### src/rtl/mips_pkg.sv
// Shared MIPS definitions for the multiply/divide unit: op encodings,
// FSM state type and iteration count.
package mips_pkg;

  localparam logic [1:0] MDU_MULT  = 2'd0;
  localparam logic [1:0] MDU_MULTU = 2'd1;
  localparam logic [1:0] MDU_DIV   = 2'd2;
  localparam logic [1:0] MDU_DIVU  = 2'd3;

  localparam int MDU_ITERS = 32;

  typedef enum logic [1:0] {
    MDU_IDLE = 2'd0,
    MDU_CALC = 2'd1,
    MDU_FIX  = 2'd2
  } mdu_state_t;

endpackage

### src/rtl/mult_div_unit.sv
// Iterative MIPS HI/LO multiply/divide unit: shift-add multiply, restoring divide,
// fixed 34-edge latency from accepted start to done pulse.
module mult_div_unit
  import mips_pkg::*;
#(
  parameter int XLEN = 32
) (
  input  logic            clk,
  input  logic            reset,
  input  logic            start,
  input  logic [1:0]      op,
  input  logic [XLEN-1:0] rs_data,
  input  logic [XLEN-1:0] rt_data,
  input  logic            mthi,
  input  logic            mtlo,
  output logic            busy,
  output logic            done,
  output logic [XLEN-1:0] hi,
  output logic [XLEN-1:0] lo
);

  localparam int DW = 2 * XLEN;

  mdu_state_t r_state;
  mdu_state_t w_state_next;

  logic            r_busy;
  logic            r_done;
  logic [XLEN-1:0] r_hi;
  logic [XLEN-1:0] r_lo;
  logic [DW-1:0]   r_acc;
  logic [XLEN-1:0] r_opb;
  logic [4:0]      r_cnt;
  logic [1:0]      r_op;
  logic            r_neg_res;
  logic            r_neg_rem;
  logic            r_div0;

  logic            w_signed;
  logic            w_a_neg;
  logic            w_b_neg;
  logic [XLEN-1:0] w_a_mag;
  logic [XLEN-1:0] w_b_mag;

  logic [XLEN:0]   w_mul_sum;
  logic [DW-1:0]   w_mul_next;
  logic [XLEN:0]   w_div_top;
  logic            w_div_ge;
  logic [XLEN-1:0] w_div_diff;
  logic [DW-1:0]   w_div_next;
  logic [DW-1:0]   w_acc_step;

  logic [DW-1:0]   w_prod_fix;
  logic [XLEN-1:0] w_quo_fix;
  logic [XLEN-1:0] w_rem_fix;
  logic [XLEN-1:0] w_hi_fix;
  logic [XLEN-1:0] w_lo_fix;

  assign busy = r_busy;
  assign done = r_done;
  assign hi   = r_hi;
  assign lo   = r_lo;

  // Operand conditioning at launch: work on magnitudes, remember result signs.
  assign w_signed = (op == MDU_MULT) || (op == MDU_DIV);
  assign w_a_neg  = w_signed & rs_data[XLEN-1];
  assign w_b_neg  = w_signed & rt_data[XLEN-1];
  assign w_a_mag  = w_a_neg ? -rs_data : rs_data;
  assign w_b_mag  = w_b_neg ? -rt_data : rt_data;

  // Multiply step: acc = {partial product, unconsumed multiplier bits}.
  assign w_mul_sum  = {1'b0, r_acc[DW-1:XLEN]} + {1'b0, r_opb};
  assign w_mul_next = r_acc[0] ? {w_mul_sum, r_acc[XLEN-1:1]}
                               : {1'b0, r_acc[DW-1:XLEN], r_acc[XLEN-1:1]};

  // Restoring divide step: acc = {partial remainder, dividend/quotient bits}.
  // The shifted remainder needs 33 bits; the difference fits 32 whenever it is kept.
  assign w_div_top  = r_acc[DW-1:XLEN-1];
  assign w_div_ge   = (w_div_top >= {1'b0, r_opb});
  assign w_div_diff = w_div_top[XLEN-1:0] - r_opb;
  assign w_div_next = w_div_ge ? {w_div_diff, r_acc[XLEN-2:0], 1'b1}
                               : {r_acc[DW-2:0], 1'b0};

  assign w_acc_step = r_op[1] ? w_div_next : w_mul_next;

  // A zero divisor runs the full loop; only the quotient is forced afterwards.
  always_comb begin
    w_prod_fix = r_neg_res ? -r_acc : r_acc;
    w_rem_fix  = r_neg_rem ? -r_acc[DW-1:XLEN] : r_acc[DW-1:XLEN];
    w_quo_fix  = r_neg_res ? -r_acc[XLEN-1:0] : r_acc[XLEN-1:0];
    if (r_div0) begin
      w_quo_fix = '1;
    end
    w_hi_fix = w_rem_fix;
    w_lo_fix = w_quo_fix;
    case (r_op)
      MDU_MULT, MDU_MULTU: begin
        w_hi_fix = w_prod_fix[DW-1:XLEN];
        w_lo_fix = w_prod_fix[XLEN-1:0];
      end
      default: begin
        w_hi_fix = w_rem_fix;
        w_lo_fix = w_quo_fix;
      end
    endcase
  end

  always_comb begin
    w_state_next = r_state;
    case (r_state)
      MDU_IDLE: if (start) w_state_next = MDU_CALC;
      MDU_CALC: if (r_cnt == 5'(MDU_ITERS - 1)) w_state_next = MDU_FIX;
      MDU_FIX:  w_state_next = MDU_IDLE;
      default:  w_state_next = MDU_IDLE;
    endcase
  end

  always_ff @(posedge clk) begin
    if (reset) begin
      r_state <= MDU_IDLE;
      r_busy  <= 1'b0;
      r_done  <= 1'b0;
    end else begin
      r_state <= w_state_next;
      r_busy  <= (w_state_next != MDU_IDLE);
      r_done  <= (r_state == MDU_FIX);
    end
  end

  // Datapath and architectural HI/LO; only FIX or an idle move touches hi/lo.
  always_ff @(posedge clk) begin
    if (reset) begin
      r_hi      <= '0;
      r_lo      <= '0;
      r_acc     <= '0;
      r_opb     <= '0;
      r_cnt     <= '0;
      r_op      <= MDU_MULT;
      r_neg_res <= 1'b0;
      r_neg_rem <= 1'b0;
      r_div0    <= 1'b0;
    end else begin
      case (r_state)
        MDU_IDLE: begin
          if (start) begin
            r_acc     <= {{XLEN{1'b0}}, w_a_mag};
            r_opb     <= w_b_mag;
            r_cnt     <= '0;
            r_op      <= op;
            r_neg_res <= w_a_neg ^ w_b_neg;
            r_neg_rem <= w_a_neg;
            r_div0    <= (rt_data == '0);
          end else begin
            if (mthi) r_hi <= rs_data;
            if (mtlo) r_lo <= rs_data;
          end
        end
        MDU_CALC: begin
          r_acc <= w_acc_step;
          r_cnt <= r_cnt + 5'd1;
        end
        MDU_FIX: begin
          r_hi <= w_hi_fix;
          r_lo <= w_lo_fix;
        end
        default: ;
      endcase
    end
  end

endmodule
### config.mk
export PLATFORM = ihp-sg13g2
export DESIGN_NAME = mult_div_unit
export DESIGN_NICKNAME = d
export VERILOG_FILES = /design/src/rtl/mips_pkg.sv /design/src/rtl/mult_div_unit.sv
export SDC_FILE = /design/constraint.sdc
export NUM_CORES = 1
export LEC_CHECK = 0
export BUFFER_PORTS_ARGS = -buffer_cell sg13g2_buf_2
export CORE_MARGIN = 24
export CORE_UTILIZATION = 56
export CTS_BUF_LIST = sg13g2_buf_4 sg13g2_buf_8 sg13g2_buf_16
export DETAILED_ROUTE_END_ITERATION = 7
export PLACE_DENSITY = 0.8
export SLEW_MARGIN = 20
export SYNTH_ARGS = -nofsm -noshare
export SYNTH_HDL_FRONTEND = slang
export SYNTH_SLANG_ARGS = --single-unit
### constraint.sdc
create_clock -name clk -period 2.7 [get_ports clk]
set_input_delay 0.27 -clock clk [delete_from_list [all_inputs] [get_ports clk]]
set_output_delay 0.27 -clock clk [all_outputs]
set_load 0.005 [all_outputs]
==> out/summary.log, run 1 <==
qor: placement.dpl_worst_slack -0.2233 ns
qor: placement.gpl.final_weighted_congestion 0.5400
qor: layout.final_stage_net_count 2702
qor: placement.io_buffer_count 136
qor: drt.detail-route-antenna-nets 0
qor: setup_path.cp_max_fo 7
qor: drt.post_drt_wl_per_cell 26.80 um
qor: power_and_ir_drop.clockPowerShare 34.6%
qor: outcome.status complete, but fails checks
qor: setup_path.worst-setup-path-type reg2reg
qor: grt.total_global_routing_overflow 0
qor: timing.fin_hold_ws 0.08192 ns
qor: timing.totalNegativeSetupSlack -0.1574 ns
qor: timing.tightestPinTransition 0.7368 ns
qor: logic_synthesis.yosys_register_bits 173
qor: timing.layout_worst_path_cycle_share 105.8%
qor: logic_synthesis.synth_cell_types 39
qor: timing.post_route_setup_slack -0.1574 ns
qor: drt.metal3WireLength 29.87 mm
qor: timing.timing.slew.headroom 70.61%
qor: setup_path.timing.critical_path.slowest_cell_delay 0.23 ns
qor: timing.finalSetupViolCount 1
qor: power_and_ir_drop.combinationalPowerShare 17.1%
qor: drt.metal2_length 34.40 mm
qor: timing.pins_over_their_fanout_limit 1
qor: logic_synthesis.syn_area_per_cell 12.53 um2
qor: setup_path.timing.rr.start r_opb[1]
qor: timing.period_needed 2.857 ns
qor: logic_synthesis.yosysWarnings 1
qor: drt.drt-total-wl 70.79 mm
qor: power_and_ir_drop.leakage 1.223 uW
qor: logic_synthesis.synth_cells 2248
qor: timing.highest_achievable_clock_rate 0.3500 GHz
qor: floorplan.chipHeight 272.2 um
qor: floorplan.taps 0
qor: layout.area_delta_synth_final 14.75%
qor: drt.routed_via_density 6.353
qor: logic_synthesis.part_of_the_yosys_area_used_for_sequential_elements 30.10%
qor: clock_network.clock-sinks 173
qor: drt.metal4WireLength 6.459 mm
qor: hold_path.worst_hold_startpoint op[1]
qor: timing.clock-skew-final 0.009904 ns
qor: placement.dp.final_hpwl 54.85 mm
qor: outcome.violations fanout limit, setup timing
qor: setup_path.cp_data_arrival_time 3.11 ns
qor: clock_network.cts_buffers 49
qor: floorplan.design.portCount 137
qor: power_and_ir_drop.power.switching_fraction 23.69%
qor: floorplan.initial_utilization 57.30%
qor: layout.multi_input_comb_area 16690 um2
qor: power_and_ir_drop.vdd_drop_max 5.693 mV
qor: placement.post_dp_cell_area 30100 um2
qor: power_and_ir_drop.power_density 241.8 nW/um2
qor: clock_network.cts-root-buf buf_8
qor: grt.track_usage 11.97%
qor: timing.final_hold_vios 0
qor: layout.drive_gt1_share 9.425%
qor: logic_synthesis.post_synth_instance_area 28160 um2
qor: setup_path.critPathTopFamily buffers and inverters
qor: logic_synthesis.netlist_top_cells_area dfrbpq_1 (30%), xnor2_1 (8.4%), a21oi_1 (7.8%)
qor: grt.antenna_found_initial 0
qor: clock_network.cts_tree done
qor: grt.grt_max_degree 17
qor: drt.dr.first_iter.drc_count 1388
qor: setup_path.start_kind flop
qor: setup_path.worst_ep_required_time 2.96 ns
qor: clock_network.h-tree-depth 5
qor: layout.antenna_cells 0
qor: logic_synthesis.netlist.area_leader.share 30.10%
qor: drt.total_vias_in_the_final_route 16780
qor: clock_network.clock_tree.buffer_depth 3
qor: floorplan.die_x 272.2 um
qor: setup_path.worstSetupEndpointType flop
qor: clock_network.cts.hold.buffers_added 0
qor: clock_network.clk_transition_reported_paths 0.03 ns
qor: floorplan.fp.dieArea 74110 um2
qor: timing.maxSlewViolCount 0
qor: run.maxCapViolCount 0
qor: layout.num-fill-cells 2529
qor: setup_path.setup.worst_path.start r_opb[1]
qor: layout.seqCellArea 8486 um2
qor: setup_path.crit_top_cell buf_1
qor: setup_path.crit_path_top_delay_cell dfrbpq_2
qor: drt.drc_errors 0
qor: clock_network.worst_skew_pair_later_pin_latency 0.38 ns
qor: layout.final_area 32310 um2
qor: setup_path.bufs_and_invs_on_worst_path 25
qor: logic_synthesis.synth_area_leader_cell dfrbpq_1
qor: grt.first_global_vias 15610
qor: power_and_ir_drop.sequentialPowerShare 48.3%
qor: timing.setup_repair_after_global_routing_missed_its_margin true
qor: power_and_ir_drop.cellInternalPower 5962 uW
qor: power_and_ir_drop.total_switching_power 1851 uW
qor: drt.detail_route.first_pass.iterations 5
qor: hold_path.timing.hold.worst.class in2reg
qor: floorplan.num_rows 58
qor: grt.wire_length_of_the_first_global_routing_pass 105.0 mm
qor: logic_synthesis.yosys_most_used_dff dfrbpq_1
qor: floorplan.coreArea 49140 um2
-- cell families after synthesis --
| kind of cell | Yosys count | synth area share, % |
|---|---|---|
| other | 1 | 0.02577 |
| XOR/XNOR | 229 | 11.80 |
| AO/OA/AOI/OAI | 529 | 18.81 |
| flip-flops | 173 | 30.10 |
| buffers and inverters | 391 | 10.76 |
| AND/OR/NAND/NOR | 899 | 26.83 |
| multiplexers | 26 | 1.675 |
-- worst paths after layout --
| path | endpoint | slack (ns) | cells after the start |
|---|---|---|---|
| max | r_acc[34] | -0.16 | 32 |
| min | r_op[1] | 0.08 | 3 |
| max reg2reg | r_acc[34] | -0.16 | 32 |
| min reg2reg | hi[24] | 0.30 | 2 |
-- power groups by stage --
stage          registers (uW)  logic [uW]  clock network [uW]
6_report                 3780        1330                2700
5_1_grt                  3790        1460                2830
4_1_cts                  3770        1260                2700
3_5_place_dp             3800        1240                   0
3_3_place_gp             3790        1210                   0
2_1_floorplan            3710        1010                   0
-- stage by stage --
stage / power (uW) / utilization [%] / cells
global route: 8071 / 65.75 / 2642
finish: 7814 / 65.75 / 2642
global placement: 5005 / 61.24 / 2516
detailed placement: 5044 / 61.24 / 2516
floorplan: 4717 / - / 2420
CTS: 7735 / 64.52 / 2583
-- placed cells by master, fill, tap and decap left out, types with 6 or more instances in the layout --
cell type	netlist	routed
a21o_1	38	38
a21oi_1	243	240
a221oi_1	56	56
a22oi_1	27	27
and2_1	27	27
and3_1	8	8
and4_1	6	6
buf_1	253	289
buf_16	2	18
buf_2	14	152
buf_4	17	7
buf_8	8	37
dfrbpq_1	173	167
dfrbpq_2	0	6
inv_1	92	105
mux2_1	26	26
nand2_1	269	267
nand2b_1	39	39
nand3_1	47	47
nand3b_1	13	13
nand4_1	13	13
nor2_1	282	282
nor2b_1	30	29
nor3_1	95	94
nor4_1	19	18
nor4_2	10	11
o21ai_1	164	164
or2_1	19	19
or3_1	9	9
or4_1	8	8
tiehi	1	173
xnor2_1	163	163
xor2_1	66	66
-- cell type report --
type	instances	area share, %
multi-input combinational	1683	51.66
sequential	173	26.26
timing repair buffer	454	11.65
clock buffer	49	4.655
tie	173	3.886
inverter	97	1.673
clock inverter	13	0.2190
-- tightest hold or removal path, stage by stage --
cell and delay (ns):
buf_2 0.06, nand2_1 0.03, a21oi_1 0.05
-- metal layers --
| layer | global-route usage (%) | vias to the layer above | share of wire [%] |
|---|---|---|---|
| Metal1 | - | 8182 | - |
| Metal2 | 30.05 | 7611 | 49 |
| Metal3 | 18.39 | 981 | 42 |
| Metal4 | 0.7243 | 10 | 9.1 |
| Metal5 | 0 | - | 0.085 |
-- cell usage after synthesis, types with 8 or more instances --
library cell	number
a21o_1	38
a21oi_1	243
a221oi_1	56
a22oi_1	27
and2_1	27
and3_1	8
buf_1	253
buf_2	14
buf_4	17
buf_8	8
dfrbpq_1	173
inv_1	92
mux2_1	26
nand2_1	269
nand2b_1	39
nand3_1	47
nand3b_1	13
nand4_1	13
nor2_1	282
nor2b_1	30
nor3_1	95
nor4_1	19
nor4_2	10
o21ai_1	164
or2_1	19
or3_1	9
or4_1	8
xnor2_1	163
xor2_1	66
-- state kept, by name, indices dropped and copies added, names as in the netlist, 2 cells and up --
signal / flops
r_acc: 64
r_cnt: 5
hi: 32
lo: 32
r_opb: 32
r_state: 2
-- timing repair --
action | 4_1_cts | 5_1_grt
setup endpoints to repair | 11 | 61
setup buffers | 5 | 59
gates resized for setup | 0 | 25
pin swaps | 4 | 31
No activity file was read; power rests on OpenSTA's default activity.
==> run 2: changes to the inputs <==
--- a/config.mk
+++ b/config.mk
@@ -7,10 +7,10 @@
 export LEC_CHECK = 0
 export BUFFER_PORTS_ARGS = -buffer_cell sg13g2_buf_2
 export CORE_MARGIN = 24
-export CORE_UTILIZATION = 56
-export CTS_BUF_LIST = sg13g2_buf_4 sg13g2_buf_8 sg13g2_buf_16
+export CORE_UTILIZATION = 57
+export CTS_BUF_LIST = sg13g2_buf_8
 export DETAILED_ROUTE_END_ITERATION = 7
-export PLACE_DENSITY = 0.8
+export PLACE_DENSITY = 0.81
 export SLEW_MARGIN = 20
 export SYNTH_ARGS = -nofsm -noshare
 export SYNTH_HDL_FRONTEND = slang
==> out/summary.log, run 2 (same netlist as run 1, synthesis figures left out) <==
qor: power_and_ir_drop.power_density 230.2 nW/um2 [-4.8%]
qor: setup_path.critical_path.cell_chain nand2b_1, a221oi_1, o21ai_1, a21oi_2, a21o_1, a221oi_1, buf_2, nor4_2, buf_2, nor4_1, or4_1, a22oi_1, buf_4, buf_1, nand2_1, xor2_1, nor2_1, or4_1
qor: clock_network.clock_tree.buffer_depth 3 [unchanged]
qor: drt.metal3WireLength 28.50 mm [-4.6%]
qor: power_and_ir_drop.combinationalPowerShare 17.9% [+0.8 points]
qor: setup_path.cp_data_arrival_time 2.82 ns [-0.29 ns]
qor: grt.total_global_routing_overflow 0 [unchanged]
qor: grt.antenna_found_initial 0 [unchanged]
qor: timing.period_needed 2.621 ns [-0.2362 ns]
qor: drt.detail_route.first_pass.iterations 5 [unchanged]
qor: clock_network.clock-sinks 173 [unchanged]
qor: power_and_ir_drop.total_switching_power 1753 uW [-5.3%]
qor: setup_path.worstSetupEndpointType flop
qor: layout.max_flop_register r_acc
qor: floorplan.num_rows 58 [unchanged]
qor: layout.most-common-layout-cells nor2_1 (282), nand2_1 (269), buf_1 (258)
qor: drt.routed_via_density 6.320 [-0.52%]
qor: layout.final_area 31600 um2 [-2.2%]
qor: setup_path.timing.critical_path.slowest_cell_delay 0.25 ns [+0.02 ns]
qor: power_and_ir_drop.power.switching_fraction 24.10% [+0.41 points]
qor: placement.dp.final_hpwl 54.12 mm [-1.3%]
qor: timing.finalSetupViolCount 0 [-1]
qor: setup_path.start_kind flop
qor: layout.layout_commonest_cell nor2_1
qor: drt.post_drt_wl_per_cell 26.15 um [-2.4%]
qor: outcome.violations fanout limit
qor: hold_path.timing.hold.worst.class in2reg
qor: layout.final_stage_net_count 2667 [-1.3%]
qor: timing.pins_over_their_fanout_limit 1 [unchanged]
qor: timing.setup_repair_after_global_routing_missed_its_margin true
qor: floorplan.coreArea 48720 um2 [-0.86%]
qor: power_and_ir_drop.sequentialPowerShare 51.9% [+3.6 points]
qor: grt.wire_length_of_the_first_global_routing_pass 104.1 mm [-0.90%]
qor: layout.largest_register_ffs 64 [unchanged]
qor: outcome.status complete, but fails checks
qor: clock_network.h-tree-depth 5 [unchanged]
qor: floorplan.design.portCount 137 [unchanged]
qor: timing.tightestPinTransition 0.6260 ns [-0.1108 ns]
qor: setup_path.critPathTopFamily compound AO/OA/AOI/OAI gates
qor: placement.placed_cells 2506 [-0.40%]
qor: floorplan.taps 0 [unchanged]
qor: drt.metal2_length 34.66 mm [+0.75%]
qor: run.maxCapViolCount 0 [unchanged]
qor: setup_path.worst-setup-path-type reg2reg
qor: drt.total_vias_in_the_final_route 16480 [-1.8%]
qor: floorplan.fp.dieArea 73040 um2 [-1.4%]
qor: layout.num-fill-cells 2579 [+2.0%]
qor: grt.track_usage 11.96% [about the same]
qor: layout.drive_gt1_share 9.436% [+0.011 points]
qor: grt.first_global_vias 15400 [-1.4%]
qor: drt.metal4WireLength 4.971 mm [-23%]
qor: clock_network.cts_buffers 49 [unchanged]
qor: power_and_ir_drop.leakage 1.220 uW [-0.22%]
qor: setup_path.cp_max_fo 6 [-1]
qor: floorplan.die_x 270.3 um [-0.73%]
qor: clock_network.cts_tree done
qor: layout.instances_no_fill 2607 [-1.3%]
qor: setup_path.worst_ep_required_time 2.90 ns [-0.06 ns]
qor: layout.area_delta_synth_final 12.21%
qor: timing.clock-skew-final 0.01868 ns [+0.008773 ns]
qor: layout.antenna_cells 0 [unchanged]
qor: placement.post_dp_cell_area 29970 um2 [-0.41%]
qor: grt.grt_max_degree 17 [unchanged]
qor: power_and_ir_drop.vdd_drop_max 10.07 mV [+77%]
qor: placement.io_buffer_count 136 [unchanged]
qor: drt.detail-route-antenna-nets 0 [unchanged]
qor: timing.layout_worst_path_cycle_share 97.08% [-8.7 points]
qor: timing.final_hold_vios 0 [unchanged]
qor: floorplan.chipHeight 270.3 um [-0.73%]
qor: setup_path.crit_path_top_delay_cell a221oi_1
qor: drt.drc_errors 0 [unchanged]
qor: clock_network.cts-root-buf buf_8
qor: clock_network.worst_skew_pair_later_pin_latency 0.32 ns [-0.06 ns]
qor: drt.drt-total-wl 68.17 mm [-3.7%]
qor: floorplan.initial_utilization 57.79% [+0.50 points]
qor: clock_network.cts.hold.buffers_added 0 [unchanged]
qor: placement.gpl.final_weighted_congestion 0.5461 [+1.1%]
qor: timing.maxSlewViolCount 0 [unchanged]
qor: clock_network.clk_transition_reported_paths 0.03 ns [about the same]
qor: power_and_ir_drop.cellInternalPower 5519 uW [-7.4%]
qor: timing.timing.slew.headroom 75.03% [+4.4 points]
qor: timing.highest_achievable_clock_rate 0.3815 GHz [+9.0%]
qor: power_and_ir_drop.clockPowerShare 30.2% [-4.4 points]
qor: drt.dr.first_iter.drc_count 1226 [-12%]
qor: setup_path.bufs_and_invs_on_worst_path 4 [-84%]
==> run 2: path summary, 6_finish.rpt <==
kind	startpoint	endpoint	slack (ns)	cells past startpoint
worst max-delay path	r_opb[1]	r_acc[59]	0.08	18
worst min-delay path	op[1]	r_op[1]	0.15	3
worst max register to register	r_opb[1]	r_acc[59]	0.08	18
worst min register to register	hi[5]	hi[5]	0.30	2
==> run 2: what timing repair did <==
item,CTS,global route
pin swaps,1,36
setup buffers,0,39
endpoints found under the setup margin,2,58
gates resized for setup,0,23
hold endpoints to repair,0,0
==> run 2: power groups by stage <==
stage	Sequential (uW)	Clock [uW]	Combinational (uW)
after floorplan	3710	0	1010
after global placement	3790	0	1190
after detailed placement	3800	0	1230
after CTS	3770	2200	1240
after global routing	3790	2320	1430
final	3770	2200	1300
==> run 2: final cells by class <==
type	instances	area (um2)	share of cell area, %
Multi-Input combinational cell	1683	16700	52.85
Timing Repair Buffer	419	3389	10.73
Clock buffer	49	1156	3.658
Clock inverter	13	70.76	0.2239
Tie cell	173	1256	3.974
Sequential cell	173	8486	26.86
Inverter	97	540.7	1.711
==> run 2: worst min-delay path: stages <==
cell and delay (ns):
buf_2 0.07, nand2_1 0.04, a21oi_1 0.05
==> run 2: stage by stage <==
step	hold WS (ns)	utilization [%]	setup TNS (ns)	worst slack (ns)	power (uW)
2_1_floorplan	0.2631	-	0	0.004876	4717
3_3_place_gp	0.2891	61.52	-0.1770	-0.09371	4987
3_5_place_dp	0.2967	61.52	-0.2728	-0.1184	5028
4_1_cts	0.1311	64.04	0	0.01817	7208
5_1_grt	0.1128	64.85	-0.1432	-0.02388	7537
6_report	0.1549	64.85	0	0.07885	7273
==> run 2: routing by layer <==
layer,vias up,GRT usage [%],share of wire (%)
Metal5,-,0,0.063
Metal4,9,0.6502,7.3
Metal3,838,17.82,42
Metal2,7505,30.82,51
Metal1,8124,-,-
==> run 3: changes to the inputs <==
==> constraint.sdc (replaced) <==
create_clock -name clk -period 2.7 [get_ports clk]
set_input_delay 0.135 -clock clk [delete_from_list [all_inputs] [get_ports clk]]
set_output_delay 0.135 -clock clk [all_outputs]
set_load 0.005 [all_outputs]
==> out/summary.log, run 3 (same netlist as run 1, synthesis figures left out) <==
qor: outcome.status complete, but fails checks
qor: outcome.violations fanout limit
qor: setup_path.crit_path_top_delay_cell a221oi_1
qor: power_and_ir_drop.report.power.total 7307 uW [+0.47%]
qor: setup_path.start_kind flop
qor: timing.pins_over_their_fanout_limit 1 [unchanged]
qor: clock_network.clk_transition_reported_paths 0.03 ns [about the same]
qor: setup_path.rrSetupSlack 0.08 ns [about the same]
qor: floorplan.design.portCount 137 [unchanged]
qor: timing.maxSlewViolCount 0 [unchanged]
qor: timing.clock-skew-final 0.01471 ns [-0.003970 ns]
qor: setup_path.worst_ep_required_time 2.89 ns [about the same]
qor: power_and_ir_drop.leakage 1.212 uW [-0.63%]
qor: run.maxCapViolCount 0 [unchanged]
qor: timing.timing.slew.headroom 73.80% [-1.2 points]
qor: clock_network.cts_tree done
qor: setup_path.worst-r2r-cell-count 19 [+1]
qor: drt.drc_errors 0 [unchanged]
qor: drt.dr.first_iter.drc_count 1369 [+12%]
qor: placement.dpl_worst_slack 0.007703 ns [+0.1261 ns]
qor: placement.post_dp_cell_area 29970 um2 [about the same]
qor: hold_path.min_delay_path_depth 2 [-1]
qor: floorplan.initial_utilization 57.79% [unchanged]
qor: drt.total_vias_in_the_final_route 16740 [+1.6%]
qor: setup_path.r2r-end r_acc[36]
qor: setup_path.worst-setup-path-type reg2reg
qor: layout.final_stage_net_count 2675 [+0.30%]
qor: timing.layout_worst_path_cycle_share 97.12% [about the same]
qor: floorplan.num_rows 58 [unchanged]
qor: clock_network.worst_skew_pair_later_pin_latency 0.31 ns [about the same]
qor: timing.period_needed 2.622 ns [+0.001201 ns]
qor: setup_path.worstSetupEndpointType flop
qor: floorplan.die_x 270.3 um [unchanged]
qor: hold_path.worst_hold_startpoint rt_data[31]
qor: drt.detail-route-antenna-nets 0 [unchanged]
qor: timing.final_hold_vios 0 [unchanged]
qor: placement.io_buffer_count 136 [unchanged]
qor: power_and_ir_drop.power_density 230.2 nW/um2 [about the same]
qor: layout.most-common-layout-cells nor2_1 (282), buf_1 (266), nand2_1 (263)
qor: timing.finalSetupViolCount 0 [unchanged]
qor: grt.grt_max_degree 17 [unchanged]
qor: layout.layout_commonest_cell nor2_1
qor: placement.gpl.final_weighted_congestion 0.5544 [+1.5%]
qor: layout.largest_register_ffs 64 [unchanged]
qor: floorplan.taps 0 [unchanged]
qor: clock_network.cts-root-buf buf_8
qor: layout.antenna_cells 0 [unchanged]
qor: clock_network.h-tree-depth 5 [unchanged]
qor: setup_path.critical_path.cell_chain nand2b_1, a221oi_1, o21ai_1, a21oi_2, a21o_1, a221oi_1, buf_2, nor4_2, buf_2, nor4_2, or4_1, a22oi_1, buf_8, buf_1, buf_1, nand3b_1, xnor2_1, a21oi_1, a21o_1
qor: grt.first_global_vias 15460 [+0.40%]
qor: timing.fin_hold_ws 0.06463 ns [-0.09030 ns]
qor: setup_path.timing.critical_path.slowest_cell_delay 0.24 ns [about the same]
qor: setup_path.timing.rr.start r_opb[1]
qor: power_and_ir_drop.vdd_drop_max 9.913 mV [-1.6%]
qor: hold_path.worstHoldEndpoint r_div0
qor: floorplan.chipHeight 270.3 um [unchanged]
qor: timing.post_route_setup_slack 0.07765 ns [-0.001201 ns]
qor: timing.setup_repair_after_global_routing_missed_its_margin true
qor: drt.post_drt_wl_per_cell 26.89 um [+2.8%]
qor: timing.highest_achievable_clock_rate 0.3813 GHz [about the same]
qor: setup_path.cp_data_arrival_time 2.82 ns [about the same]
qor: timing.tightestPinTransition 0.6570 ns [+0.03095 ns]
qor: layout.drive_gt1_share 9.790% [+0.35 points]
qor: drt.drt-total-wl 70.33 mm [+3.2%]
qor: layout.final_area 31740 um2 [+0.45%]
qor: layout.area_delta_synth_final 12.72%
qor: floorplan.coreArea 48720 um2 [unchanged]
qor: grt.total_global_routing_overflow 0 [unchanged]
qor: drt.detail_route.first_pass.iterations 5 [unchanged]
qor: drt.routed_via_density 6.402 [+1.3%]
qor: floorplan.fp.dieArea 73040 um2 [unchanged]
qor: setup_path.cp_max_fo 7 [+1]
qor: placement.dp.final_hpwl 55.20 mm [+2.0%]
qor: grt.antenna_found_initial 0 [unchanged]
qor: clock_network.cts_buffers 49 [unchanged]
qor: hold_path.timing.hold.worst.class in2reg
qor: grt.wire_length_of_the_first_global_routing_pass 105.1 mm [+1.0%]
qor: layout.max_flop_register r_acc
qor: clock_network.clock_tree.buffer_depth 3 [unchanged]
qor: clock_network.clock-sinks 173 [unchanged]
qor: grt.track_usage 12.10% [+0.14 points]
run 3: cell count changes in the layout (fill, tap and decap cells not counted), sizes merged:
cell         delta
buf             +7
dlygate4sd3     +1
run 3: per-layer routing:
layer	global-route usage, %	vias up	routed length [um]	share of wire, %
Metal1	-	8122	-	-
Metal3	17.82	961	28660	41
Metal5	0.04721	-	317	0.45
Metal4	0.5793	30	5978	8.5
Metal2	31.45	7629	35370	50
run 3: final cells by class:
| cell class | count | area [um2] |
|---|---|---|
| repair buffers | 427 | 3487 |
| tie cells | 173 | 1256 |
| clock inverters | 13 | 70.76 |
| flip-flops and latches | 173 | 8486 |
| clock buffers | 49 | 1156 |
| fillers | 2581 | 16980 |
| multi-input cells | 1683 | 16740 |
| inverters | 97 | 542.5 |
run 3: metrics by stage:
step / util [%] / setup TNS, ns / instances
3_3_place_gp: 61.51 / 0 / 2507
3_5_place_dp: 61.51 / 0 / 2507
5_1_grt: 65.14 / -1.738 / 2615
6_report: 65.14 / 0 / 2615
2_1_floorplan: - / 0 / 2420
4_1_cts: 64.06 / 0 / 2570
run 3: worst max path at each step:
stage,from,endpoint,slack [ns],depth (start not counted)
final,r_opb[1],r_acc[36],0.08,19
after global routing,r_opb[1],r_acc[36],-0.11,19
after CTS,r_opb[0],r_acc[47],0.02,15
after detailed placement,rt_data[0],r_opb[31],0.008,17
after global placement,rt_data[0],r_opb[31],0.02,17
after floorplan,rt_data[0],r_opb[31],0.12,18
run 3: power by group:
| group | switching (uW) | internal, uW |
|---|---|---|
| registers | 119 | 3660 |
| logic | 805 | 533 |
| clock network | 848 | 1350 |
run 3: timing repair:
item,4_1_cts,5_1_grt
endpoints found under the hold margin,1,0
pin swaps,1,36
setup buffers,0,45
hold buffers,1,0
gates resized for setup,0,40
setup endpoints to repair,1,63
run 3: worst max-delay path, delay by kind of cell (launching register included):
family	cells	cell delay [ns]
flops	1	0.20
buf+inv	5	0.54
xor+xnor	1	0.10
simple gates	5	0.60
compound gates	8	1.06
